This run uses the IHP SG13G2 PDK with a modified .lib file. The gates' delay, capacitance and power values were changed, so the results differ from those of the original IHP SG13G2. The other PDK files (.lef, .gds, wire RC) are unchanged.

$ cat config.mk
export PLATFORM = ihp-sg13g2
export DESIGN_NAME = rr_chan_merge_flat
export DESIGN_NICKNAME = d
export VERILOG_FILES = /design/src/rtl/rr_chan_merge_pkg.sv /design/src/rtl/rr_chan_merge_if.sv /design/src/rtl/rr_chan_merge_fifo.sv /design/src/rtl/rr_chan_merge.sv /design/src/flat_wrapper.sv
export SDC_FILE = /design/constraint.sdc
export NUM_CORES = 1
export LEC_CHECK = 0
export BUFFER_PORTS_ARGS = -buffer_cell sg13g2_buf_2
export CORE_UTILIZATION = 48
export DETAILED_ROUTE_END_ITERATION = 10
export LIB_FILES = /design/modified/sg13g2_stdcell_typ_1p20V_25C.lib
export PLACE_DENSITY = 0.78
export RECOVER_POWER = 100
export SLEW_MARGIN = 20
export SYNTH_ARGS = -nofsm -noshare
export SYNTH_HDL_FRONTEND = slang
export SYNTH_HIERARCHICAL = 1
export SYNTH_SLANG_ARGS = --single-unit
export TNS_END_PERCENT = 20
$ cat constraint.sdc
create_clock -name clk -period 1.7 [get_ports clk]
set_clock_uncertainty 0.2 [all_clocks]
set_input_delay 0.085 -clock clk [delete_from_list [all_inputs] [get_ports clk]]
set_output_delay 0.085 -clock clk [all_outputs]
set_load 0.02 [all_outputs]
$ cat src/rtl/rr_chan_merge_pkg.sv
// Shared constants and helpers for the round-robin channel merge.
// No logic, no latency.
// No handshakes; used at elaboration time only.
package rr_merge_pkg;

  // Smallest legal parameter values for the merge block.
  localparam int MIN_NCH   = 1;
  localparam int MIN_DW    = 1;
  localparam int MIN_DEPTH = 2;

  // Channel-index width; a single channel still needs one bit to carry a tag.
  function automatic int cw(input int n);
    int w;
    w = $clog2(n);
    return (w < 1) ? 1 : w;
  endfunction

  // Occupancy counter width, wide enough to hold the value DEPTH itself.
  function automatic int cntw(input int depth);
    return $clog2(depth + 1);
  endfunction

  // FIFO pointers wrap naturally only when the depth is a power of two.
  function automatic bit is_pow2(input int n);
    return (n > 0) && ((n & (n - 1)) == 0);
  endfunction

endpackage

$ cat src/rtl/rr_chan_merge_if.sv
// Bundle of the per-channel input handshakes and the merged output stream.
// Pure wiring, no latency.
// Carries valid/ready in both directions; the block owns in_ready and out_*.
interface rr_chan_merge_if #(
  parameter int NCH   = 4,
  parameter int DW    = 8,
  parameter int DEPTH = 2
);
  import rr_merge_pkg::*;

  localparam int CW   = cw(NCH);
  localparam int CNTW = cntw(DEPTH);

  logic [NCH-1:0]         in_valid;
  logic [NCH-1:0][DW-1:0] in_data;
  logic [NCH-1:0]         in_ready;
  logic                   out_valid;
  logic [DW-1:0]          out_data;
  logic [CW-1:0]          out_chan;
  logic                   out_ready;
  logic [CNTW-1:0]        count;

  // The merge block itself.
  modport slave (
    input  in_valid, in_data, out_ready,
    output in_ready, out_valid, out_data, out_chan, count
  );

  // Producers and consumer around the block.
  modport master (
    output in_valid, in_data, out_ready,
    input  in_ready, out_valid, out_data, out_chan, count
  );

endinterface

$ cat src/rtl/rr_chan_merge_fifo.sv
// Generic synchronous FIFO of W-bit records with a registered head.
// Push at edge k is visible at o_head after edge k when empty.
// Push is ignored when full unless a pop frees a slot in the same cycle; pop on empty is ignored.
module rr_merge_fifo #(
  parameter int W     = 8,
  parameter int DEPTH = 2
) (
  input  logic                         clk,
  input  logic                         rst,
  input  logic                         i_push,
  input  logic [W-1:0]                 i_dat,
  input  logic                         i_pop,
  output logic [W-1:0]                 o_head,
  output logic [$clog2(DEPTH+1)-1:0]   o_count,
  output logic                         o_full,
  output logic                         o_empty
);

  localparam int AW   = $clog2(DEPTH);
  localparam int CNTW = $clog2(DEPTH + 1);

  logic [W-1:0]    r_mem [DEPTH];
  logic [AW-1:0]   r_wptr;
  logic [AW-1:0]   r_rptr;
  logic [CNTW-1:0] r_count;

  logic w_do_pop;
  logic w_do_push;

  assign o_empty   = (r_count == '0);
  assign o_full    = (r_count == CNTW'(DEPTH));
  assign w_do_pop  = i_pop && !o_empty;
  // When full, the slot being popped this cycle is the one written next edge.
  assign w_do_push = i_push && (!o_full || w_do_pop);

  assign o_head  = r_mem[r_rptr];
  assign o_count = r_count;

  // Storage and wrapping read/write pointers; storage is cleared so the head is never X.
  always_ff @(posedge clk) begin
    if (rst) begin
      for (int i = 0; i < DEPTH; i++) begin
        r_mem[i] <= '0;
      end
      r_wptr <= '0;
      r_rptr <= '0;
    end else begin
      if (w_do_push) begin
        r_mem[r_wptr] <= i_dat;
        r_wptr        <= r_wptr + 1'b1;
      end
      if (w_do_pop) begin
        r_rptr <= r_rptr + 1'b1;
      end
    end
  end

  // Occupancy: simultaneous push and pop leave it unchanged.
  always_ff @(posedge clk) begin
    if (rst) begin
      r_count <= '0;
    end else begin
      case ({w_do_push, w_do_pop})
        2'b10:   r_count <= r_count + 1'b1;
        2'b01:   r_count <= r_count - 1'b1;
        default: r_count <= r_count;
      endcase
    end
  end

endmodule

$ cat src/rtl/rr_chan_merge.sv
// Round-robin merge of NCH valid/ready channels into one channel-tagged stream.
// One cycle from accept to out_* when the FIFO is empty; strict FIFO order otherwise.
// in_ready is one-hot to the arbiter winner when a slot is free (or freed by a pop), else all zero.
module rr_chan_merge #(
  parameter int NCH   = 4,
  parameter int DW    = 8,
  parameter int DEPTH = 2
) (
  input  logic           clk,
  input  logic           rst,
  rr_chan_merge_if.slave bus
);
  import rr_merge_pkg::*;

  localparam int CW   = cw(NCH);
  localparam int CNTW = cntw(DEPTH);

  typedef struct packed {
    logic [CW-1:0] chan;
    logic [DW-1:0] data;
  } rec_t;

  if (NCH < MIN_NCH) begin : g_bad_nch
    $error("rr_chan_merge: NCH must be at least 1");
  end
  if (DW < MIN_DW) begin : g_bad_dw
    $error("rr_chan_merge: DW must be at least 1");
  end
  if ((DEPTH < MIN_DEPTH) || !is_pow2(DEPTH)) begin : g_bad_depth
    $error("rr_chan_merge: DEPTH must be a power of two, at least 2");
  end

  logic [CW-1:0]   r_ptr;

  logic            w_hit_hi;
  logic            w_hit_lo;
  logic [CW-1:0]   w_idx_hi;
  logic [CW-1:0]   w_idx_lo;
  logic [CW-1:0]   w_gnt;
  logic [DW-1:0]   w_gnt_dat;
  logic            w_found;
  logic            w_pop;
  logic            w_can_push;
  logic            w_push;
  logic            w_full;
  logic            w_empty;
  logic [NCH-1:0]  w_ready;
  logic [CNTW-1:0] w_count;
  rec_t            w_push_rec;
  rec_t            w_head;

  // Search for the first valid channel at or above r_ptr, falling back to the lowest valid one;
  // the descending scan leaves the smallest matching index in each result.
  always_comb begin
    w_hit_hi = 1'b0;
    w_hit_lo = 1'b0;
    w_idx_hi = '0;
    w_idx_lo = '0;
    for (int i = NCH - 1; i >= 0; i--) begin
      if (bus.in_valid[i]) begin
        w_hit_lo = 1'b1;
        w_idx_lo = CW'(i);
        if (i >= int'(r_ptr)) begin
          w_hit_hi = 1'b1;
          w_idx_hi = CW'(i);
        end
      end
    end
  end

  assign w_found    = w_hit_lo;
  assign w_gnt      = w_hit_hi ? w_idx_hi : w_idx_lo;
  assign w_pop      = !w_empty && bus.out_ready;
  assign w_can_push = !w_full || w_pop;
  assign w_push     = w_found && w_can_push;

  // Select the winner's data for the pushed record.
  always_comb begin
    w_gnt_dat = '0;
    for (int i = 0; i < NCH; i++) begin
      if (CW'(i) == w_gnt) begin
        w_gnt_dat = bus.in_data[i];
      end
    end
  end

  // Only the winner sees ready, and only when its beat can be stored this cycle.
  always_comb begin
    w_ready = '0;
    for (int i = 0; i < NCH; i++) begin
      w_ready[i] = w_push && (CW'(i) == w_gnt);
    end
  end

  // Advance priority past the channel that just transferred; blocked grants leave it alone.
  always_ff @(posedge clk) begin
    if (rst) begin
      r_ptr <= '0;
    end else if (w_push) begin
      r_ptr <= (int'(w_gnt) == NCH - 1) ? '0 : w_gnt + 1'b1;
    end
  end

  assign w_push_rec = '{chan: w_gnt, data: w_gnt_dat};

  rr_merge_fifo #(
    .W     ($bits(rec_t)),
    .DEPTH (DEPTH)
  ) u_fifo (
    .clk     (clk),
    .rst     (rst),
    .i_push  (w_push),
    .i_dat   (w_push_rec),
    .i_pop   (w_pop),
    .o_head  (w_head),
    .o_count (w_count),
    .o_full  (w_full),
    .o_empty (w_empty)
  );

  assign bus.in_ready  = w_ready;
  assign bus.out_valid = !w_empty;
  assign bus.out_data  = w_head.data;
  assign bus.out_chan  = w_head.chan;
  assign bus.count     = w_count;

endmodule
$ cat src/flat_wrapper.sv
// flat-port wrapper written by rule: the top's interface ports become plain ports
module rr_chan_merge_flat import rr_merge_pkg::*;
#(
  parameter int NCH   = 4,
  parameter int DW    = 8,
  parameter int DEPTH = 2
)
  (clk, rst, bus_in_valid, bus_in_data, bus_out_ready, bus_in_ready, bus_out_valid, bus_out_data, bus_out_chan, bus_count);
  rr_chan_merge_if #(.NCH(NCH), .DW(DW), .DEPTH(DEPTH)) bus_i ();
  input  logic clk;
  input  logic rst;
  input wire logic [$bits(bus_i.in_valid)-1:0] bus_in_valid;
  input wire logic [$bits(bus_i.in_data)-1:0] bus_in_data;
  input wire logic [$bits(bus_i.out_ready)-1:0] bus_out_ready;
  output wire logic [$bits(bus_i.in_ready)-1:0] bus_in_ready;
  output wire logic [$bits(bus_i.out_valid)-1:0] bus_out_valid;
  output wire logic [$bits(bus_i.out_data)-1:0] bus_out_data;
  output wire logic [$bits(bus_i.out_chan)-1:0] bus_out_chan;
  output wire logic [$bits(bus_i.count)-1:0] bus_count;
  assign bus_i.in_valid = bus_in_valid;
  assign bus_i.in_data = bus_in_data;
  assign bus_i.out_ready = bus_out_ready;
  assign bus_in_ready = bus_i.in_ready;
  assign bus_out_valid = bus_i.out_valid;
  assign bus_out_data = bus_i.out_data;
  assign bus_out_chan = bus_i.out_chan;
  assign bus_count = bus_i.count;
  rr_chan_merge #(.NCH(NCH), .DW(DW), .DEPTH(DEPTH)) u_core (.clk(clk), .rst(rst), .bus(bus_i));
endmodule
$ cat ihp-sg13g2_excerpts/config.mk
# Some lines of ihp-sg13g2/config.mk
# A value set with ?= is a default, which the design's own settings replace.
export DONT_USE_CELLS += \
sg13g2_lgcp_1 \
sg13g2_sighold \
sg13g2_slgcp_1 \
sg13g2_dfrbp_2
export MIN_ROUTING_LAYER    ?= Metal2
export MAX_ROUTING_LAYER    ?= Metal5
$ cat ihp-sg13g2_excerpts/tech.lef
# Some lines of ihp-sg13g2/lef/sg13g2_tech.lef
LAYER Metal2
  TYPE ROUTING ;
  DIRECTION VERTICAL ;
  PITCH 0.48 ;
  WIDTH 0.20 ;
END Metal2
LAYER Metal3
  TYPE ROUTING ;
  DIRECTION HORIZONTAL ;
  PITCH 0.42 ;
  WIDTH 0.20 ;
END Metal3
LAYER Metal4
  TYPE ROUTING ;
  DIRECTION VERTICAL ;
  PITCH 0.48 ;
  WIDTH 0.20 ;
END Metal4
LAYER Metal5
  TYPE ROUTING ;
  DIRECTION HORIZONTAL ;
  PITCH 0.42 ;
  WIDTH 0.20 ;
END Metal5
# Some lines of ihp-sg13g2/lef/sg13g2_stdcell.lef
SITE CoreSite
  CLASS CORE ;
  SIZE 0.48 BY 3.78 ;
END CoreSite
$ cat ihp-sg13g2_excerpts/setRC.tcl
# Some lines of ihp-sg13g2/setRC.tcl
# Resistance in kohm and capacitance in pF, per um of wire. Final timing uses extracted values instead.
set_layer_rc -layer Metal2 -resistance 2.53519E-03 -capacitance 1.69121E-04
set_layer_rc -layer Metal3 -resistance 1.54329E-03 -capacitance 1.82832E-04
set_layer_rc -layer Metal4 -resistance 6.31424E-04 -capacitance 1.66454E-04
set_layer_rc -layer Metal5 -resistance 6.84051E-04 -capacitance 8.57431E-05
set_wire_rc -signal -resistance 2.07259E-03 -capacitance 1.73072E-04
set_wire_rc -clock -resistance 2.48603E-03 -capacitance 1.44812E-04
$ cat ihp-sg13g2_excerpts/modified/cells.lib
/* modified .lib (not the original values) */
/* Excerpt of the modified library that the flow read. It holds, for a selection of cell families,
   the type with the most total area after synthesis of run 1. It also covers part of the worst
   setup path after layout of run 1. Some of that path's arcs have their delay table, with only the
   index points near the path's slews and loads. Of an arc's conditions, only those that set its
   delay on the path are kept. Further tables are examples, with their first few index points only.
   Everything else is left out. */
/* /design/modified/sg13g2_stdcell_typ_1p20V_25C.lib (modified) */
library (sg13g2_stdcell_typ_1p20V_25C) {
  delay_model : table_lookup;
  capacitive_load_unit (1,pf);
  leakage_power_unit : "1pW";
  time_unit : "1ns";
  voltage_unit : "1V";
  input_threshold_pct_fall : 50;
  input_threshold_pct_rise : 50;
  nom_voltage : 1.2;
  output_threshold_pct_fall : 50;
  output_threshold_pct_rise : 50;
  slew_lower_threshold_pct_fall : 20;
  slew_lower_threshold_pct_rise : 20;
  slew_upper_threshold_pct_fall : 80;
  slew_upper_threshold_pct_rise : 80;
  power_lut_template (POWER_7x7ds1) {
    variable_1 : input_transition_time;
    variable_2 : total_output_net_capacitance;
  }
  lu_table_template (TIMING_DELAY_7x7ds1) {
    variable_1 : input_net_transition;
    variable_2 : total_output_net_capacitance;
  }
  power_lut_template (passive_POWER_7x1ds1) {
    variable_1 : input_transition_time;
  }
  cell (sg13g2_a21o_1) {
    area : 12.7008;
    cell_leakage_power : 215.283;
    pin (X) {
      direction : "output";
      function : "((A1*A2)+B1)";
    }
    pin (A1) {
      direction : "input";
      capacitance : 0.00307087;
      rise_capacitance : 0.00306228;
      fall_capacitance : 0.00307946;
    }
    pin (A2) {
      direction : "input";
      capacitance : 0.00317229;
      rise_capacitance : 0.00322207;
      fall_capacitance : 0.00312251;
    }
    pin (B1) {
      direction : "input";
      capacitance : 0.00297374;
      rise_capacitance : 0.00304643;
      fall_capacitance : 0.00290106;
    }
  }
  cell (sg13g2_a22oi_1) {
    area : 10.8486;
    pin (Y) {
      direction : "output";
      function : "!((A1*A2)+(B1*B2))";
      timing () {
        related_pin : "A1";
        timing_sense : negative_unate;
        timing_type : combinational;
        when : "(A2 * B1)";
        cell_rise (TIMING_DELAY_7x7ds1) {
          index_1 ("0.0186, 0.0966");
          index_2 ("0.001, 0.0234");
          values ( \
            "0.0600236, 0.205961", \
            "0.0910511, 0.24293" \
          );
        }
      }
    }
    pin (A1) {
      direction : "input";
      capacitance : 0.00350708;
      rise_capacitance : 0.00348104;
      fall_capacitance : 0.00353311;
    }
    pin (A2) {
      direction : "input";
      capacitance : 0.00349813;
      rise_capacitance : 0.00355618;
      fall_capacitance : 0.00344009;
    }
    pin (B1) {
      direction : "input";
      capacitance : 0.00343279;
      rise_capacitance : 0.00358781;
      fall_capacitance : 0.00327779;
    }
    pin (B2) {
      direction : "input";
      capacitance : 0.00340739;
      rise_capacitance : 0.00347903;
      fall_capacitance : 0.00333576;
    }
  }
  cell (sg13g2_buf_8) {
    area : 23.5872;
    cell_leakage_power : 588.787;
    pin (X) {
      direction : "output";
      function : "A";
      timing () {
        related_pin : "A";
        timing_sense : positive_unate;
        timing_type : combinational;
        cell_rise (TIMING_DELAY_7x7ds1) {
          index_1 ("0.0186, 0.0966, 0.174, 0.3294, 0.6408");
          index_2 ("0.001, 0.1872");
          values ( \
            "0.0759837, 0.175047", \
            "0.127403, 0.228065", \
            "0.160855, 0.264188", \
            "0.209228, 0.31863", \
            "0.275922, 0.398321" \
          );
        }
      }
    }
    pin (A) {
      direction : "input";
      capacitance : 0.00668131;
      rise_capacitance : 0.0067929;
      fall_capacitance : 0.00656972;
    }
  }
  cell (sg13g2_dfrbpq_1) {
    area : 48.9888;
    cell_leakage_power : 464.57;
    pin (Q) {
      direction : "output";
      function : "IQ";
    }
    pin (CLK) {
      direction : "input";
      capacitance : 0.00310204;
      rise_capacitance : 0.00332567;
      fall_capacitance : 0.00284114;
      internal_power () {
        rise_power (passive_POWER_7x1ds1) {
          index_1 ("0.0186, 0.0966, 0.174");
          values ( \
            "0.0086165, 0.00831519, 0.00833578" \
          );
        }
      }
    }
    pin (D) {
      direction : "input";
      capacitance : 0.00158997;
      rise_capacitance : 0.00157867;
      fall_capacitance : 0.00160129;
    }
    pin (RESET_B) {
      direction : "input";
      capacitance : 0.00569706;
      rise_capacitance : 0.00570818;
      fall_capacitance : 0.00568779;
    }
    ff (IQ,IQN) {
      clear : "RESET_B'";
      clocked_on : "CLK";
      next_state : "D";
    }
  }
  cell (sg13g2_dfrbpq_2) {
    area : 50.8032;
    pin (Q) {
      direction : "output";
      function : "IQ";
      timing () {
        related_pin : "CLK";
        timing_sense : non_unate;
        timing_type : rising_edge;
        cell_rise (TIMING_DELAY_7x7ds1) {
          index_1 ("0.0186, 0.0966");
          index_2 ("0.001, 0.0468");
          values ( \
            "0.170829, 0.24403", \
            "0.209129, 0.282321" \
          );
        }
      }
    }
    pin (CLK) {
      direction : "input";
      capacitance : 0.00311255;
      rise_capacitance : 0.00333656;
      fall_capacitance : 0.0028512;
    }
    pin (D) {
      direction : "input";
      capacitance : 0.00159407;
      rise_capacitance : 0.00158293;
      fall_capacitance : 0.00160523;
    }
    pin (RESET_B) {
      direction : "input";
      capacitance : 0.00574641;
      rise_capacitance : 0.00575801;
      fall_capacitance : 0.00573674;
    }
    ff (IQ,IQN) {
      clear : "RESET_B'";
      clocked_on : "CLK";
      next_state : "D";
    }
  }
  cell (sg13g2_inv_1) {
    area : 5.4432;
    cell_leakage_power : 87.5744;
    pin (Y) {
      direction : "output";
      function : "!(A)";
    }
    pin (A) {
      direction : "input";
      capacitance : 0.00283878;
      rise_capacitance : 0.00289001;
      fall_capacitance : 0.00278755;
    }
  }
  cell (sg13g2_inv_4) {
    area : 10.8864;
    pin (Y) {
      direction : "output";
      function : "!(A)";
      timing () {
        related_pin : "A";
        timing_sense : negative_unate;
        timing_type : combinational;
        cell_fall (TIMING_DELAY_7x7ds1) {
          index_1 ("0.0186, 0.0966");
          index_2 ("0.001, 0.0936");
          values ( \
            "0.0198428, 0.0879794", \
            "0.039016, 0.143566" \
          );
        }
      }
    }
    pin (A) {
      direction : "input";
      capacitance : 0.0111089;
      rise_capacitance : 0.0113081;
      fall_capacitance : 0.0109096;
    }
  }
  cell (sg13g2_mux2_1) {
    area : 18.144;
    cell_leakage_power : 298.07;
    pin (X) {
      direction : "output";
      function : "(!S*A0)+(S*A1)";
      timing () {
        related_pin : "A0";
        timing_sense : positive_unate;
        timing_type : combinational;
        cell_rise (TIMING_DELAY_7x7ds1) {
          index_1 ("0.0186, 0.0966, 0.174");
          index_2 ("0.001, 0.0234");
          values ( \
            "0.0909821, 0.172309", \
            "0.13188, 0.213591", \
            "0.159711, 0.24245" \
          );
        }
      }
      internal_power () {
        related_pin : "S";
        rise_power (POWER_7x7ds1) {
          index_1 ("0.0186, 0.0966");
          index_2 ("0.001, 0.0234, 0.039");
          values ( \
            "0.00553683, 0.005769, 0.00578577", \
            "0.00548111, 0.00570151, 0.00573713" \
          );
        }
      }
    }
    pin (A0) {
      direction : "input";
      capacitance : 0.00297519;
      rise_capacitance : 0.00302062;
      fall_capacitance : 0.00292975;
    }
    pin (A1) {
      direction : "input";
      capacitance : 0.00308653;
      rise_capacitance : 0.00313178;
      fall_capacitance : 0.00304128;
    }
    pin (S) {
      direction : "input";
      capacitance : 0.00540383;
      rise_capacitance : 0.00545335;
      fall_capacitance : 0.00535431;
    }
  }
  cell (sg13g2_nand2_1) {
    area : 7.2576;
    cell_leakage_power : 98.3072;
    pin (Y) {
      direction : "output";
      function : "!(A*B)";
    }
    pin (A) {
      direction : "input";
      capacitance : 0.00230874;
      rise_capacitance : 0.00234211;
      fall_capacitance : 0.00227538;
    }
    pin (B) {
      direction : "input";
      capacitance : 0.0023825;
      rise_capacitance : 0.00247682;
      fall_capacitance : 0.00228816;
    }
  }
  cell (sg13g2_nand2b_1) {
    area : 9.072;
    pin (Y) {
      direction : "output";
      function : "!(!A_N*B)";
      timing () {
        related_pin : "A_N";
        timing_sense : positive_unate;
        timing_type : combinational;
        cell_fall (TIMING_DELAY_7x7ds1) {
          index_1 ("0.0186, 0.0966, 0.174");
          index_2 ("0.001, 0.0234");
          values ( \
            "0.0883369, 0.223747", \
            "0.13375, 0.269997", \
            "0.161924, 0.29859" \
          );
        }
      }
    }
    pin (A_N) {
      direction : "input";
      capacitance : 0.00179374;
      rise_capacitance : 0.00181768;
      fall_capacitance : 0.00176981;
    }
    pin (B) {
      direction : "input";
      capacitance : 0.0024203;
      rise_capacitance : 0.00251497;
      fall_capacitance : 0.00232563;
    }
  }
  cell (sg13g2_nor2_1) {
    area : 7.2576;
    cell_leakage_power : 58.0465;
    pin (Y) {
      direction : "output";
      function : "!(A+B)";
      timing () {
        related_pin : "B";
        timing_sense : negative_unate;
        timing_type : combinational;
        cell_fall (TIMING_DELAY_7x7ds1) {
          index_1 ("0.0186, 0.0966");
          index_2 ("0.001, 0.0234");
          values ( \
            "0.0208418, 0.0700536", \
            "0.0410367, 0.113792" \
          );
        }
      }
      internal_power () {
        related_pin : "B";
        rise_power (POWER_7x7ds1) {
          index_1 ("0.0186, 0.0966, 0.174");
          index_2 ("0.001, 0.0234");
          values ( \
            "0.00130969, 0.00155465", \
            "0.00126078, 0.00140614", \
            "0.00135113, 0.00139317" \
          );
        }
      }
    }
    pin (A) {
      direction : "input";
      capacitance : 0.00297987;
      rise_capacitance : 0.00295194;
      fall_capacitance : 0.0030078;
    }
    pin (B) {
      direction : "input";
      capacitance : 0.00286068;
      rise_capacitance : 0.00293291;
      fall_capacitance : 0.00278843;
    }
  }
  cell (sg13g2_o21ai_1) {
    area : 9.072;
    cell_leakage_power : 88.648;
    pin (Y) {
      direction : "output";
      function : "!((A1+A2)*B1)";
      timing () {
        related_pin : "A1";
        timing_sense : negative_unate;
        timing_type : combinational;
        cell_rise (TIMING_DELAY_7x7ds1) {
          index_1 ("0.0186, 0.0966, 0.174");
          index_2 ("0.001, 0.0234");
          values ( \
            "0.0895676, 0.29966", \
            "0.127767, 0.343083", \
            "0.152605, 0.380245" \
          );
        }
      }
    }
    pin (A1) {
      direction : "input";
      capacitance : 0.0032704;
      rise_capacitance : 0.00336025;
      fall_capacitance : 0.00318055;
    }
    pin (A2) {
      direction : "input";
      capacitance : 0.00324038;
      rise_capacitance : 0.00342171;
      fall_capacitance : 0.00305905;
    }
    pin (B1) {
      direction : "input";
      capacitance : 0.00311334;
      rise_capacitance : 0.00320063;
      fall_capacitance : 0.00302605;
    }
  }
  cell (sg13g2_or2_1) {
    area : 9.072;
    cell_leakage_power : 136.725;
    pin (X) {
      direction : "output";
      function : "(A+B)";
      timing () {
        related_pin : "B";
        timing_sense : positive_unate;
        timing_type : combinational;
        cell_fall (TIMING_DELAY_7x7ds1) {
          index_1 ("0.0186, 0.0966, 0.174");
          index_2 ("0.001, 0.0234");
          values ( \
            "0.0989187, 0.173414", \
            "0.135674, 0.211164", \
            "0.161742, 0.238975" \
          );
        }
      }
    }
    pin (A) {
      direction : "input";
      capacitance : 0.00254281;
      rise_capacitance : 0.00253308;
      fall_capacitance : 0.00255254;
    }
    pin (B) {
      direction : "input";
      capacitance : 0.00236603;
      rise_capacitance : 0.00241943;
      fall_capacitance : 0.00231263;
    }
  }
  cell (sg13g2_tiehi) {
    area : 7.2576;
    cell_leakage_power : 45.8722;
    pin (L_HI) {
      direction : "output";
      function : "1";
    }
  }
  cell (sg13g2_xor2_1) {
    area : 14.5152;
    cell_leakage_power : 232.869;
    pin (X) {
      direction : "output";
      function : "(A^B)";
      timing () {
        related_pin : "A";
        timing_sense : non_unate;
        timing_type : combinational;
        cell_rise (TIMING_DELAY_7x7ds1) {
          index_1 ("0.0186, 0.0966");
          index_2 ("0.001, 0.0234");
          values ( \
            "0.0599007, 0.19448", \
            "0.0890864, 0.228242" \
          );
        }
      }
    }
    pin (A) {
      direction : "input";
      capacitance : 0.00574527;
      rise_capacitance : 0.00581365;
      fall_capacitance : 0.00567688;
    }
    pin (B) {
      direction : "input";
      capacitance : 0.00513561;
      rise_capacitance : 0.00521677;
      fall_capacitance : 0.00505445;
    }
  }
}
Results with the modified .lib:
### Word-level counts from Yosys, hierarchy flattened

Memories as Yosys holds them, arrays and structs flattened. A register that Yosys moved wholly into a read port is not among the register bits.
Index checks and enable logic that the tools add are counted.

* bits in registers: 6
* bits in latches: 0
* bits in writable memories: 20
* ROM bits: 0
* input port bits: 39
* output and inout port bits: 17
* memories kept: 1

* add/sub/neg operators: 5
* multipliers: 0
* div/mod/pow operators: 0
* order comparisons: 3
* equality and inequality tests: 7
* shift-type cells: 0
* muxes and demuxes: 37
* bitwise operators: 0
* reductions and logical operators: 16

Memory list
* u_core.u_fifo.r_mem: words 2, width 10, read ports 1, clocked after memory_dff 1, wr ports 2, RTL line rr_chan_merge_fifo.sv:22 `logic [W-1:0] r_mem [DEPTH];`

Operator list (number)
* $mux 8: 4
* $mux 2: 12
* $mux 1: 19
* $mux 10: 1
* $reduce_or 10->1: 1
* $logic_and 1x1->1: 8
* $add 2x1->2 const B: 2
* $eq 2x1->1 const B: 2
* $eq 2x2->1 const A: 2
* $eq 2x2->1 const B: 2
* $ge 1x2->1 const A: 2
* $logic_not 2->1: 2
* $pmux 2 s2: 1
* $add 1x1->1 const B: 2
* $eq 1x2->1 const A: 1
* $ge 2x2->1 const A: 1
* $logic_not 1->1: 2
* $logic_or 1x1->1: 2
* $reduce_bool 2->1: 1
* $sub 2x1->2 const B: 1

### Longest topological paths before layout

Gate-level depths: netlist of run 1.

* depth in word-level cells: 14
* gate-level depth with buffers: 9
* depth with buffers taken out: 7

### Modules after synthesis

The synthesis of run 1 kept the hierarchy.

Modules (own cells, without submodules)
* rr_merge_fifo: times used 1, cells an instance 134, area each 2298.8 um^2, sequential area each 1224.7 um^2
* rr_chan_merge: times used 1, cells an instance 63, area each 870.8 um^2, sequential area each 98.0 um^2

### Worst setup path before layout of run 1

Ideal clock, no wire load.

* path type: reg2reg
* start: register u_core.u_fifo.r_count[0] (netlist: u_core/u_fifo/o_count[0])
* end: memory u_core/u_fifo/r_mem[1][8] (netlist name)
* arrival: 1508 ps
* required time: 1372 ps
* slack: -135 ps
* cell stages (with the launch flop): 9
* buffers on the path: 2
* clock period less this slack: 1835 ps
* cell sequence: dfrbpq_1 -> buf_8 -> nor2_1 -> nand2b_1 -> a22oi_1 -> o21ai_1 -> nor3_1 -> buf_8 -> mux2_1

RTL lines
* from (decl): RTL line rr_chan_merge_fifo.sv:25 `logic [CNTW-1:0] r_count;`
* from (signal assigned): RTL line rr_chan_merge_fifo.sv:64 `2'b10: r_count <= r_count + 1'b1;`
* from (signal assigned): RTL line rr_chan_merge_fifo.sv:65 `2'b01: r_count <= r_count - 1'b1;`
* from (signal assigned): RTL line rr_chan_merge_fifo.sv:66 `default: r_count <= r_count;`
* to (decl): RTL line rr_chan_merge_fifo.sv:22

### Worst setup path in the final report of run 1

* start: register u_core.u_fifo.r_count[1] (netlist: u_core/u_fifo/o_count[1])
* end: output bus_in_ready[3]

* longest elaborated chain between the ends: 6

Ends and longest elaborated chain
* $logic_not 2->1: RTL line rr_chan_merge_fifo.sv:30 `assign o_empty = (r_count == '0);`
* via u_core.w_empty: RTL line rr_chan_merge.sv:46 `logic w_empty;`
* $logic_not 1->1: RTL line rr_chan_merge.sv:73 `assign w_pop = !w_empty && bus.out_ready;`
* $logic_and 1x1->1: RTL line rr_chan_merge.sv:73
* $logic_or 1x1->1: RTL line rr_chan_merge.sv:74 `assign w_can_push = !w_full || w_pop;`
* $logic_and 1x1->1: RTL line rr_chan_merge.sv:75 `assign w_push = w_found && w_can_push;`
* via u_core.w_push: RTL line rr_chan_merge.sv:44 `logic w_push;`
* $logic_and 1x1->1: RTL line rr_chan_merge.sv:91 `w_ready[i] = w_push && (CW'(i) == w_gnt);`
* to (decl): RTL line flat_wrapper.sv:15 `output wire logic [$bits(bus_i.in_ready)-1:0] bus_in_ready;`

The timed path passes the listed nets, and every way through them passes these cells.

### Cells and area after synthesis of run 1, for the excerpt's cell types

Cells by type
* dfrbpq_1: number 27, area 1322.7 um^2
* mux2_1: number 33, area 598.8 um^2
* nor2_1: number 23, area 166.9 um^2
* o21ai_1: number 18, area 163.3 um^2
* a21o_1: number 11, area 139.7 um^2
* inv_1: number 22, area 119.8 um^2
* buf_8: number 5, area 117.9 um^2
* nand2_1: number 11, area 79.8 um^2
* a22oi_1: number 3, area 32.5 um^2
* xor2_1: number 2, area 29.0 um^2
* nand2b_1: number 3, area 27.2 um^2
* or2_1: number 2, area 18.1 um^2
* tiehi: number 2, area 14.5 um^2
* types not in the excerpt (12): number 35, area 339.3 um^2
* total: number 197, area 3169.6 um^2

### Worst setup path after layout of run 1, arc by arc

With extracted wires. A load is pins plus wire; the timer also models wire resistance, so a delay can differ from the table's value at that load.

* path type: reg2out
* launch clock arrival: 0.2756 ns

Arc by arc
* dfrbpq_2: timing arc CLK -> Q, edge in and out rise -> rise, input wire delay 0.0000 ns, input transition 0.0726 ns, fanout 3, output load 0.0140 pF, cell delay 0.2180 ns, output arrival 0.4936 ns
* nor2_1: timing arc B -> Y, edge in and out rise -> fall, input wire delay 0.0003 ns, input transition 0.0426 ns, fanout 2, output load 0.0102 pF, cell delay 0.0502 ns, output arrival 0.5441 ns
* nand2b_1: timing arc A_N -> Y, edge in and out fall -> fall, input wire delay 0.0002 ns, input transition 0.0416 ns, fanout 2, output load 0.0094 pF, cell delay 0.1528 ns, output arrival 0.6971 ns
* a22oi_1: timing arc A1 -> Y, edge in and out fall -> rise, input wire delay 0.0002 ns, input transition 0.0941 ns, fanout 4, output load 0.0194 pF, cell delay 0.2142 ns, output arrival 0.9114 ns
* buf_8: timing arc A -> X, edge in and out rise -> rise, input wire delay 0.0003 ns, input transition 0.2161 ns, fanout 4, output load 0.0254 pF, cell delay 0.1876 ns, output arrival 1.0993 ns
* inv_4: timing arc A -> Y, edge in and out rise -> fall, input wire delay 0.0005 ns, input transition 0.0473 ns, fanout 1, output load 0.0030 pF, cell delay 0.0286 ns, output arrival 1.1284 ns
* or2_1: timing arc B -> X, edge in and out fall -> fall, input wire delay 0.0000 ns, input transition 0.0166 ns, fanout 3, output load 0.0162 pF, cell delay 0.1484 ns, output arrival 1.2768 ns
* nor2_2: timing arc B -> Y, edge in and out fall -> rise, input wire delay 0.0002 ns, input transition 0.0762 ns, fanout 1, output load 0.0084 pF, cell delay 0.0683 ns, output arrival 1.3452 ns
* buf_8: timing arc A -> X, edge in and out rise -> rise, input wire delay 0.0001 ns, input transition 0.0567 ns, fanout 1, output load 0.0230 pF, cell delay 0.1128 ns, output arrival 1.4581 ns

* arrival: 1.4584 ns
* required time: 1.4150 ns
* slack: -0.0434 ns

Results with the modified .lib:
==> results of run 1 <==
==> worst min path at each step <==
stage                                            to                 start  slack (ps)
after floorplan                     u_core/r_ptr[0]                   rst          30
after global placement         u_core/u_fifo/r_rptr  u_core/u_fifo/r_rptr         150
after detailed placement       u_core/u_fifo/r_rptr  u_core/u_fifo/r_rptr         150
after CTS                 u_core/u_fifo/r_mem[1][0]       bus_in_data[16]          70
after global routing      u_core/u_fifo/r_mem[1][1]       bus_in_data[25]          70
final                     u_core/u_fifo/r_mem[1][1]       bus_in_data[25]          80
==> through the flow <==
| step | setup TNS, ps | instance area, sq um | worst slack (ps) | util, % | hold WS (ps) |
|---|---|---|---|---|---|
| 3_3_place_gp | 0 | 3860 | 13.2 | 60.3 | 146 |
| 4_1_cts | -113 | 4130 | -29.3 | 64.5 | 67.2 |
| 2_1_floorplan | -1130 | 3360 | -87.9 | - | 28.5 |
| 6_report | -300 | 4250 | -43.4 | 66.4 | 82.0 |
| 3_5_place_dp | -102 | 3860 | -29.8 | 60.3 | 149 |
| 5_1_grt | -2990 | 4250 | -160 | 66.4 | 74.9 |
==> what timing repair did <==
action | 4_1_cts | 5_1_grt
gates resized for setup | 14 | 21
hold endpoints to repair | 2 | 0
pin swaps | 3 | 5
setup buffers | 5 | 3
endpoints found under the setup margin | 13 | 24
hold buffers | 1 | 0
==> routing by layer <==
metal	up-vias	GRT usage [%]
Metal5	-	0
Metal1	861	-
Metal2	659	17.7
Metal4	0	0
Metal3	33	9.75
==> kinds of logic (layout without fill, tap and decap cells) <==
kind of cell,after synthesis,in the layout,synth area share [%]
simple gates,60,60,15.3
compound gates,38,38,12.6
mux,34,34,19.5
buf+inv,34,118,9.45
flops,27,27,41.7
other cells,2,27,0.458
xor+xnor,2,2,0.916
==> power breakdown <==
part           switching, mW  internal (mW)
sequential            0.0552          0.882
clock                  0.145         0.0899
combinational          0.534          0.397
total                  0.735           1.37
==> worst reg2reg max path, stage by stage, from the launching register on <==
cell	delay, ps
dfrbpq_2	220
nor2_1	50
nand2b_1	150
a22oi_1	210
o21ai_1	170
buf_1	160
nor3_2	120
buf_2	190
a21o_1	130
==> flip-flops by register name, indices dropped and copies added (netlist names), named ones only <==
| register | flops |
|---|---|
| u_core/u_fifo/r_wptr | 1 |
| u_core/r_ptr | 2 |
| u_core/u_fifo/o_count | 2 |
| u_core/u_fifo/r_rptr | 1 |
| u_core/u_fifo/r_mem | 20 |
==> final cells by class <==
type                       count  share of cell area [%]
tie                           27                    4.61
inverter                      23                    3.16
multi-input combinational    134                    36.7
clock buffer                   8                    2.39
sequential                    27                    31.3
timing repair buffer          87                    21.8
==> layout by cell type (no fill, tap or decap), types with 2 or more instances in the layout <==
| cell | count |
|---|---|
| dfrbpq_2 | 4 |
| nand2b_1 | 3 |
| mux2_1 | 33 |
| or2_1 | 2 |
| nor2_2 | 4 |
| o21ai_1 | 18 |
| buf_4 | 7 |
| inv_1 | 20 |
| nor2b_1 | 16 |
| nor2_1 | 19 |
| a21o_1 | 11 |
| a22oi_1 | 3 |
| buf_1 | 32 |
| xor2_1 | 2 |
| nand2_1 | 11 |
| buf_2 | 44 |
| tiehi | 27 |
| dfrbpq_1 | 23 |
| buf_8 | 10 |
| nor3_2 | 2 |
| a21oi_1 | 4 |
| inv_2 | 2 |
==> results.py, run 1 <==
metrics = {
    "placement": {
        "io_buffers": 55,
        "dpl.hpwl_microns": 4990,
        "dp.cells": 289,
        "gp_congestion": 0.512,
    },
    "worst_setup_path": {
        "r2r_start": "u_core/u_fifo/o_count[1]",
        "cp-end-kind": "output port",
        "cpMostUsedCell": "buf_8",
        "crit_path_start": "u_core/u_fifo/o_count[1]",
        "critical_path_class": "reg2out",
        "critPathTopFamily": "simple AND/OR/NAND/NOR gates",
        "cp_max_fo": 4,
        "endpoint": "bus_in_ready[3]",
        "reg2reg_depth": 8,
        "cp.arrival_ps": 1460,
        "critPathBufInv": 3,
        "critPathMaxStageDelay_ps": 220,
        "startpoint_type": "register",
        "path_cells": "nor2_1 > nand2b_1 > a22oi_1 > buf_8 > inv_4 > or2_1 > nor2_2 > buf_8",
        "required_ps": 1410,
        "regToRegSetupSlack_ps": -30,
        "crit_cells": 8,
        "worst_path_max_delay_cell": "dfrbpq_2",
        "reg2reg_to": "u_core/u_fifo/r_mem[0][4]",
    },
    "pwr": {
        "p_per_area_mw_per_mm2": 495,
        "p_total_mw": 2.10,
        "ir_drop_v": 0.00302,
        "p_leak_nw": 137,
    },
    "synthesis": {
        "yosysMostFrequentCell": "mux2_1",
        "ys_seq_area_share_pct": 41.7,
        "ys.warnings.count": 5,
        "yosysTopAreaCell": "dfrbpq_1",
        "synth_area_per_cell_sq_um": 16.1,
        "yosys-top-cells-count": "33 x mux2_1, 27 x dfrbpq_1, 23 x nor2_1, 22 x inv_1, 18 x o21ai_1",
        "yosysTopAreaCellShare_pct": 41.7,
        "synth.cell_area_sq_mm": 0.00317,
        "synth_top_flop_cell": "dfrbpq_1",
        "syn-instance-count": 197,
        "synth.distinct_cells": 25,
        "synthTopCellsByArea": "dfrbpq_1 42%, mux2_1 19%, nor2_1 5.3%",
        "synth_seq_cells": 27,
    },
    "run": {
        "maxCapViolations": 0,
    },
    "drt": {
        "top_layer_used": "Metal4",
        "wl_metal3_microns": 2550,
        "vias_per_cell": 5.08,
        "wl_metal4_microns": 180,
        "drtAntennaViolNets": 0,
        "metal2_length_microns": 3820,
        "drcViolationCount": 0,
        "drt_iter0_markers": 52,
        "vias": 1553,
        "firstDrtPassIters": 4,
        "routedWlPerCell_microns": 21.4,
        "wl_microns": 6550,
    },
    "min_path": {
        "hold_depth": 4,
        "min_path_type": "in2reg",
    },
    "clocking": {
        "clockBufferDepth": 2,
        "cts_made_buffers": 5,
        "clk_latency_ps": 280,
        "cts_root_buf": "buf_4",
        "cts_sinks": 27,
        "cts_tree": "built",
        "clk_pin_slew_ps": 70,
        "htreeDepth": 2,
    },
    "timing": {
        "setup_ws_ps": -43.4,
        "drv_fanout": 0,
        "fmax_mhz": 574,
        "max-slew-margin-rel_pct": 91.0,
        "fin_crit_ps": 1740,
        "grt_setup_unrepaired": "yes",
        "finalMaxSlewViolations": 0,
        "tightest_slew_ps": 227,
        "setup_viol": 16,
        "fin_crit_sh_pct": 103,
        "hold_viol_final": 0,
    },
    "grt": {
        "track_usage_pct": 6.61,
        "grt_pass1_wl_microns": 10200,
        "grt_pass1_vias": 1608,
        "grt_overflow": 0,
        "grt_max_degree": 9,
        "antenna_found_initial": 0,
    },
    "floorplan": {
        "nWellTaps": 0,
        "die_y_microns": 116,
        "core_sq_mm": 0.00640,
        "start_util_pct": 49.5,
        "die_area_sq_mm": 0.0135,
        "num_rows": 21,
        "dieWidth_microns": 116,
        "ios": 56,
    },
    "cells_and_area": {
        "fin_cells": 306,
        "antenna_cells": 0,
        "layout-drive-gt1-share_pct": 25.2,
        "multiInputGateArea_sq_mm": 0.00156,
        "seq_area_sq_mm": 0.00133,
        "syn_to_final_growth_pct": 34.2,
        "nFillCells": 328,
        "num-nets-final": 344,
    },
    "run_status": {
        "status": "finished, violations left",
        "violations": "negative setup slack",
    },
}
No activity file was read; power rests on OpenSTA's default activity.
==> run 2: changes to the inputs <==
MAX_ROUTING_LAYER = Metal4   (was default)
Results with the modified .lib:
==> results.py, run 2 (synthesized netlist as in run 1, its figures left out) <==
metrics = {
    "drt": {
        "vias": 1552,
        "vias_per_cell": 5.07,
        "drtAntennaViolNets": 0,
        "drt_iter0_markers": 59,
        "firstDrtPassIters": 4,
        "routedWlPerCell_microns": 21.3,
        "wl_microns": 6530,
        "drcViolationCount": 0,
    },
    "grt": {
        "grt_max_degree": 9,
        "track_usage_pct": 9.23,
        "grt_overflow": 0,
        "antenna_found_initial": 0,
        "grt_pass1_vias": 1623,
        "grt_pass1_wl_microns": 10200,
    },
    "timing": {
        "grt_setup_unrepaired": "yes",
        "setup_viol": 15,
        "fin_crit_sh_pct": 103,
        "tightest_slew_ps": 232,
        "hold_ws_ps": 80.7,
        "fin_crit_ps": 1750,
        "fin_tns_setup_ps": -322,
        "hold_viol_final": 0,
        "setup_ws_ps": -49.5,
        "drv_fanout": 0,
        "fmax_mhz": 572,
        "max-slew-margin-rel_pct": 90.8,
        "finalMaxSlewViolations": 0,
    },
    "run_status": {
        "status": "finished, violations left",
        "violations": "negative setup slack",
    },
    "cells_and_area": {
        "nFillCells": 328,
        "layout-drive-gt1-share_pct": 25.2,
        "final_common_cell": "buf_2",
        "largest_reg_flops": 20,
        "fin_area_sq_mm": 0.00425,
        "regMostFlops": "u_core/u_fifo/r_mem",
        "fin_cells": 306,
        "antenna_cells": 0,
        "most-common-layout-cells": "44 x buf_2, 33 x mux2_1, 32 x buf_1",
        "fin_util_pct": 66.4,
        "syn_to_final_growth_pct": 34.2,
        "num-nets-final": 344,
    },
    "worst_setup_path": {
        "required_ps": 1410,
        "cp_max_fo": 4,
        "critical_path_class": "reg2out",
        "cp.arrival_ps": 1460,
        "cp-end-kind": "output port",
        "startpoint_type": "register",
    },
    "placement": {
        "io_buffers": 55,
        "gp_congestion": 0.641,
        "dpl_cell_area_sq_mm": 0.00386,
        "dpl.hpwl_microns": 4990,
        "dp.cells": 289,
        "place_worst_setup_slack_ps": -29.8,
    },
    "clocking": {
        "clk_pin_slew_ps": 80,
        "clk_latency_ps": 280,
        "cts_tree": "built",
        "htreeDepth": 2,
        "cts_made_buffers": 5,
        "cts_root_buf": "buf_4",
        "cts_sinks": 27,
        "clockBufferDepth": 2,
    },
    "pwr": {
        "p_leak_nw": 137,
        "ir_drop_v": 0.00303,
        "p_per_area_mw_per_mm2": 495,
        "p_total_mw": 2.10,
    },
    "floorplan": {
        "nWellTaps": 0,
        "die_y_microns": 116,
        "start_util_pct": 49.5,
        "dieWidth_microns": 116,
        "ios": 56,
        "core_sq_mm": 0.00640,
        "num_rows": 21,
        "die_area_sq_mm": 0.0135,
    },
    "run": {
        "maxCapViolations": 0,
    },
    "min_path": {
        "min_path_type": "in2reg",
    },
}
## run 2: path summary, 6_finish.rpt
path                                          startpoint                        end  slack [ps]  cells after the start
worst max-delay path            u_core/u_fifo/o_count[1]            bus_in_ready[3]         -50                      8
worst min register to register      u_core/u_fifo/r_rptr                   register         170                      2
worst min-delay path                     bus_in_data[26]  u_core/u_fifo/r_mem[0][2]          80                      4
worst max register to register  u_core/u_fifo/o_count[1]  u_core/u_fifo/r_mem[0][4]         -20                      8
## run 2: cell type report
class,count,area [sq um],share of cell area (%)
sequential,27,1330,31.3
timing repair buffer,87,929,21.8
clock buffer,8,102,2.39
inverter,23,134,3.16
tie,27,196,4.61
multi-input combinational,134,1560,36.7
## run 2: critical path, stage by stage (launching register included)
cell	delay [ps]
dfrbpq_2	220
nor2_1	50
nand2b_1	160
a22oi_1	220
buf_8	190
inv_4	30
or2_1	150
nor2_2	70
buf_8	110
## run 2: power by group
group	internal, mW	switching, mW
Sequential	0.882	0.0542
Combinational	0.397	0.536
Clock	0.0899	0.145
## run 2: metal layers
metal   track usage (%)  vias up  routed length (microns)
Metal1                -      860                        -
Metal2             17.7      659                     3820
Metal3             9.75       33                     2550
Metal4                0        0                      152
Metal5                -        -                        0
## run 2: what timing repair did
| action | in CTS | in global routing |
|---|---|---|
| resized for setup | 14 | 21 |
| pin swaps | 3 | 5 |
| hold buffers | 1 | 0 |
| endpoints found under the hold margin | 2 | 0 |
| setup buffers | 5 | 3 |
| setup endpoints to repair | 13 | 24 |
==> run 3: changes to the inputs <==
REMOVE_ABC_BUFFERS = 1   (was default)
Results with the modified .lib:
==> results.py, run 3 (synthesized netlist as in run 1, its figures left out) <==
metrics = {
    "run_status": {
        "status": "finished, violations left",
        "violations": "negative setup slack",
    },
    "timing": {
        "fin_crit_sh_pct": 103,
        "fin_tns_setup_ps": -135,
        "finalMaxSlewViolations": 0,
        "fmax_mhz": 572,
        "setup_ws_ps": -49.0,
        "drv_fanout": 0,
        "grt_setup_unrepaired": "yes",
        "hold_viol_final": 0,
        "fin_crit_ps": 1750,
        "max-slew-margin-rel_pct": 91.6,
        "setup_viol": 4,
        "tightest_slew_ps": 210,
    },
    "drt": {
        "drcViolationCount": 0,
        "vias": 1655,
        "drtAntennaViolNets": 0,
        "firstDrtPassIters": 4,
        "vias_per_cell": 5.17,
        "routedWlPerCell_microns": 20.6,
        "wl_microns": 6610,
        "drt_iter0_markers": 75,
    },
    "cells_and_area": {
        "num-nets-final": 360,
        "largest_reg_flops": 20,
        "syn_to_final_growth_pct": 34.9,
        "regMostFlops": "u_core/u_fifo/r_mem",
        "nFillCells": 337,
        "fin_util_pct": 66.8,
        "fin_cells": 320,
        "most-common-layout-cells": "55 x buf_2, 40 x buf_1, 33 x mux2_1",
        "layout-drive-gt1-share_pct": 25.9,
        "antenna_cells": 0,
        "final_common_cell": "buf_2",
    },
    "floorplan": {
        "die_area_sq_mm": 0.0135,
        "start_util_pct": 49.5,
        "die_y_microns": 116,
        "ios": 56,
        "core_sq_mm": 0.00640,
        "dieWidth_microns": 116,
        "num_rows": 21,
        "nWellTaps": 0,
    },
    "grt": {
        "grt_overflow": 0,
        "grt_pass1_vias": 1676,
        "grt_max_degree": 9,
        "track_usage_pct": 9.48,
        "grt_pass1_wl_microns": 10400,
        "antenna_found_initial": 0,
    },
    "clocking": {
        "clk_latency_ps": 280,
        "htreeDepth": 2,
        "clockBufferDepth": 2,
        "clk_pin_slew_ps": 70,
        "cts_made_buffers": 5,
        "cts_sinks": 27,
        "cts_root_buf": "buf_4",
        "cts_tree": "built",
    },
    "min_path": {
        "min_path_type": "in2reg",
    },
    "pwr": {
        "p_leak_nw": 133,
        "ir_drop_v": 0.00564,
        "p_total_mw": 2.07,
        "p_per_area_mw_per_mm2": 484,
    },
    "run": {
        "maxCapViolations": 0,
    },
    "placement": {
        "dp.cells": 294,
        "io_buffers": 55,
        "dpl.hpwl_microns": 5080,
        "gp_congestion": 0.681,
        "place_worst_setup_slack_ps": -53.0,
    },
    "worst_setup_path": {
        "cp.arrival_ps": 1460,
        "critical_path_class": "reg2out",
        "required_ps": 1410,
        "startpoint_type": "register",
        "cp_max_fo": 3,
        "regToRegSetupSlack_ps": -40,
        "cp-end-kind": "output port",
    },
}
## run 3: where the power goes
| group | internal [mW] | total (mW) | switching (mW) |
|---|---|---|---|
| logic | 0.386 | 0.914 | 0.528 |
| clock network | 0.0816 | 0.219 | 0.137 |
| registers | 0.882 | 0.938 | 0.0564 |
## run 3: worst paths after layout
check                                 from                   endpoint  depth (start not counted)
hold / removal             bus_in_data[24]  u_core/u_fifo/r_mem[1][0]                          4
setup reg to reg  u_core/u_fifo/o_count[0]            u_core/r_ptr[0]                         12
hold reg to reg       u_core/u_fifo/r_rptr                   register                          2
setup / recovery  u_core/u_fifo/o_count[0]            bus_in_ready[3]                          9
## run 3: final cells by class
class	instances	area [sq um]	area share [%]
timing repair buffer	103	962	22.5
multi-input combinational	134	1570	36.7
sequential	27	1330	31.1
inverter	23	134	3.14
clock buffer	6	87.1	2.04
tie	27	196	4.58
## run 3: critical path, cell delays in order, from the launching register on
cell and delay (ps):
dfrbpq_2 210, nor2_2 40, nand2b_1 140, a22oi_1 150
buf_2 160, buf_8 110, inv_4 30, or2_1 160
nor2_2 70, buf_8 120
## run 3: timing repair
item / in CTS / in global routing
pin swaps: 2 / 2
hold endpoints to repair: 3 / 0
endpoints found under the setup margin: 14 / 28
gates resized for setup: 15 / 17
hold buffers: 1 / 0
setup buffers: 19 / 0
## run 3: metrics by stage
step           area [sq um]  hold WS (ps)
6_report               4270          72.6
5_1_grt                4270          77.7
4_1_cts                4200          66.2
2_1_floorplan          3180         -59.1
3_3_place_gp           3890           149
3_5_place_dp           3890           154
## run 3: per-layer routing
layer	vias to the layer above	wire, microns	global-route usage [%]
Metal1	887	-	-
Metal2	714	3790	19.6
Metal3	54	2540	8.89
Metal4	0	275	0.140
Metal5	-	0	-
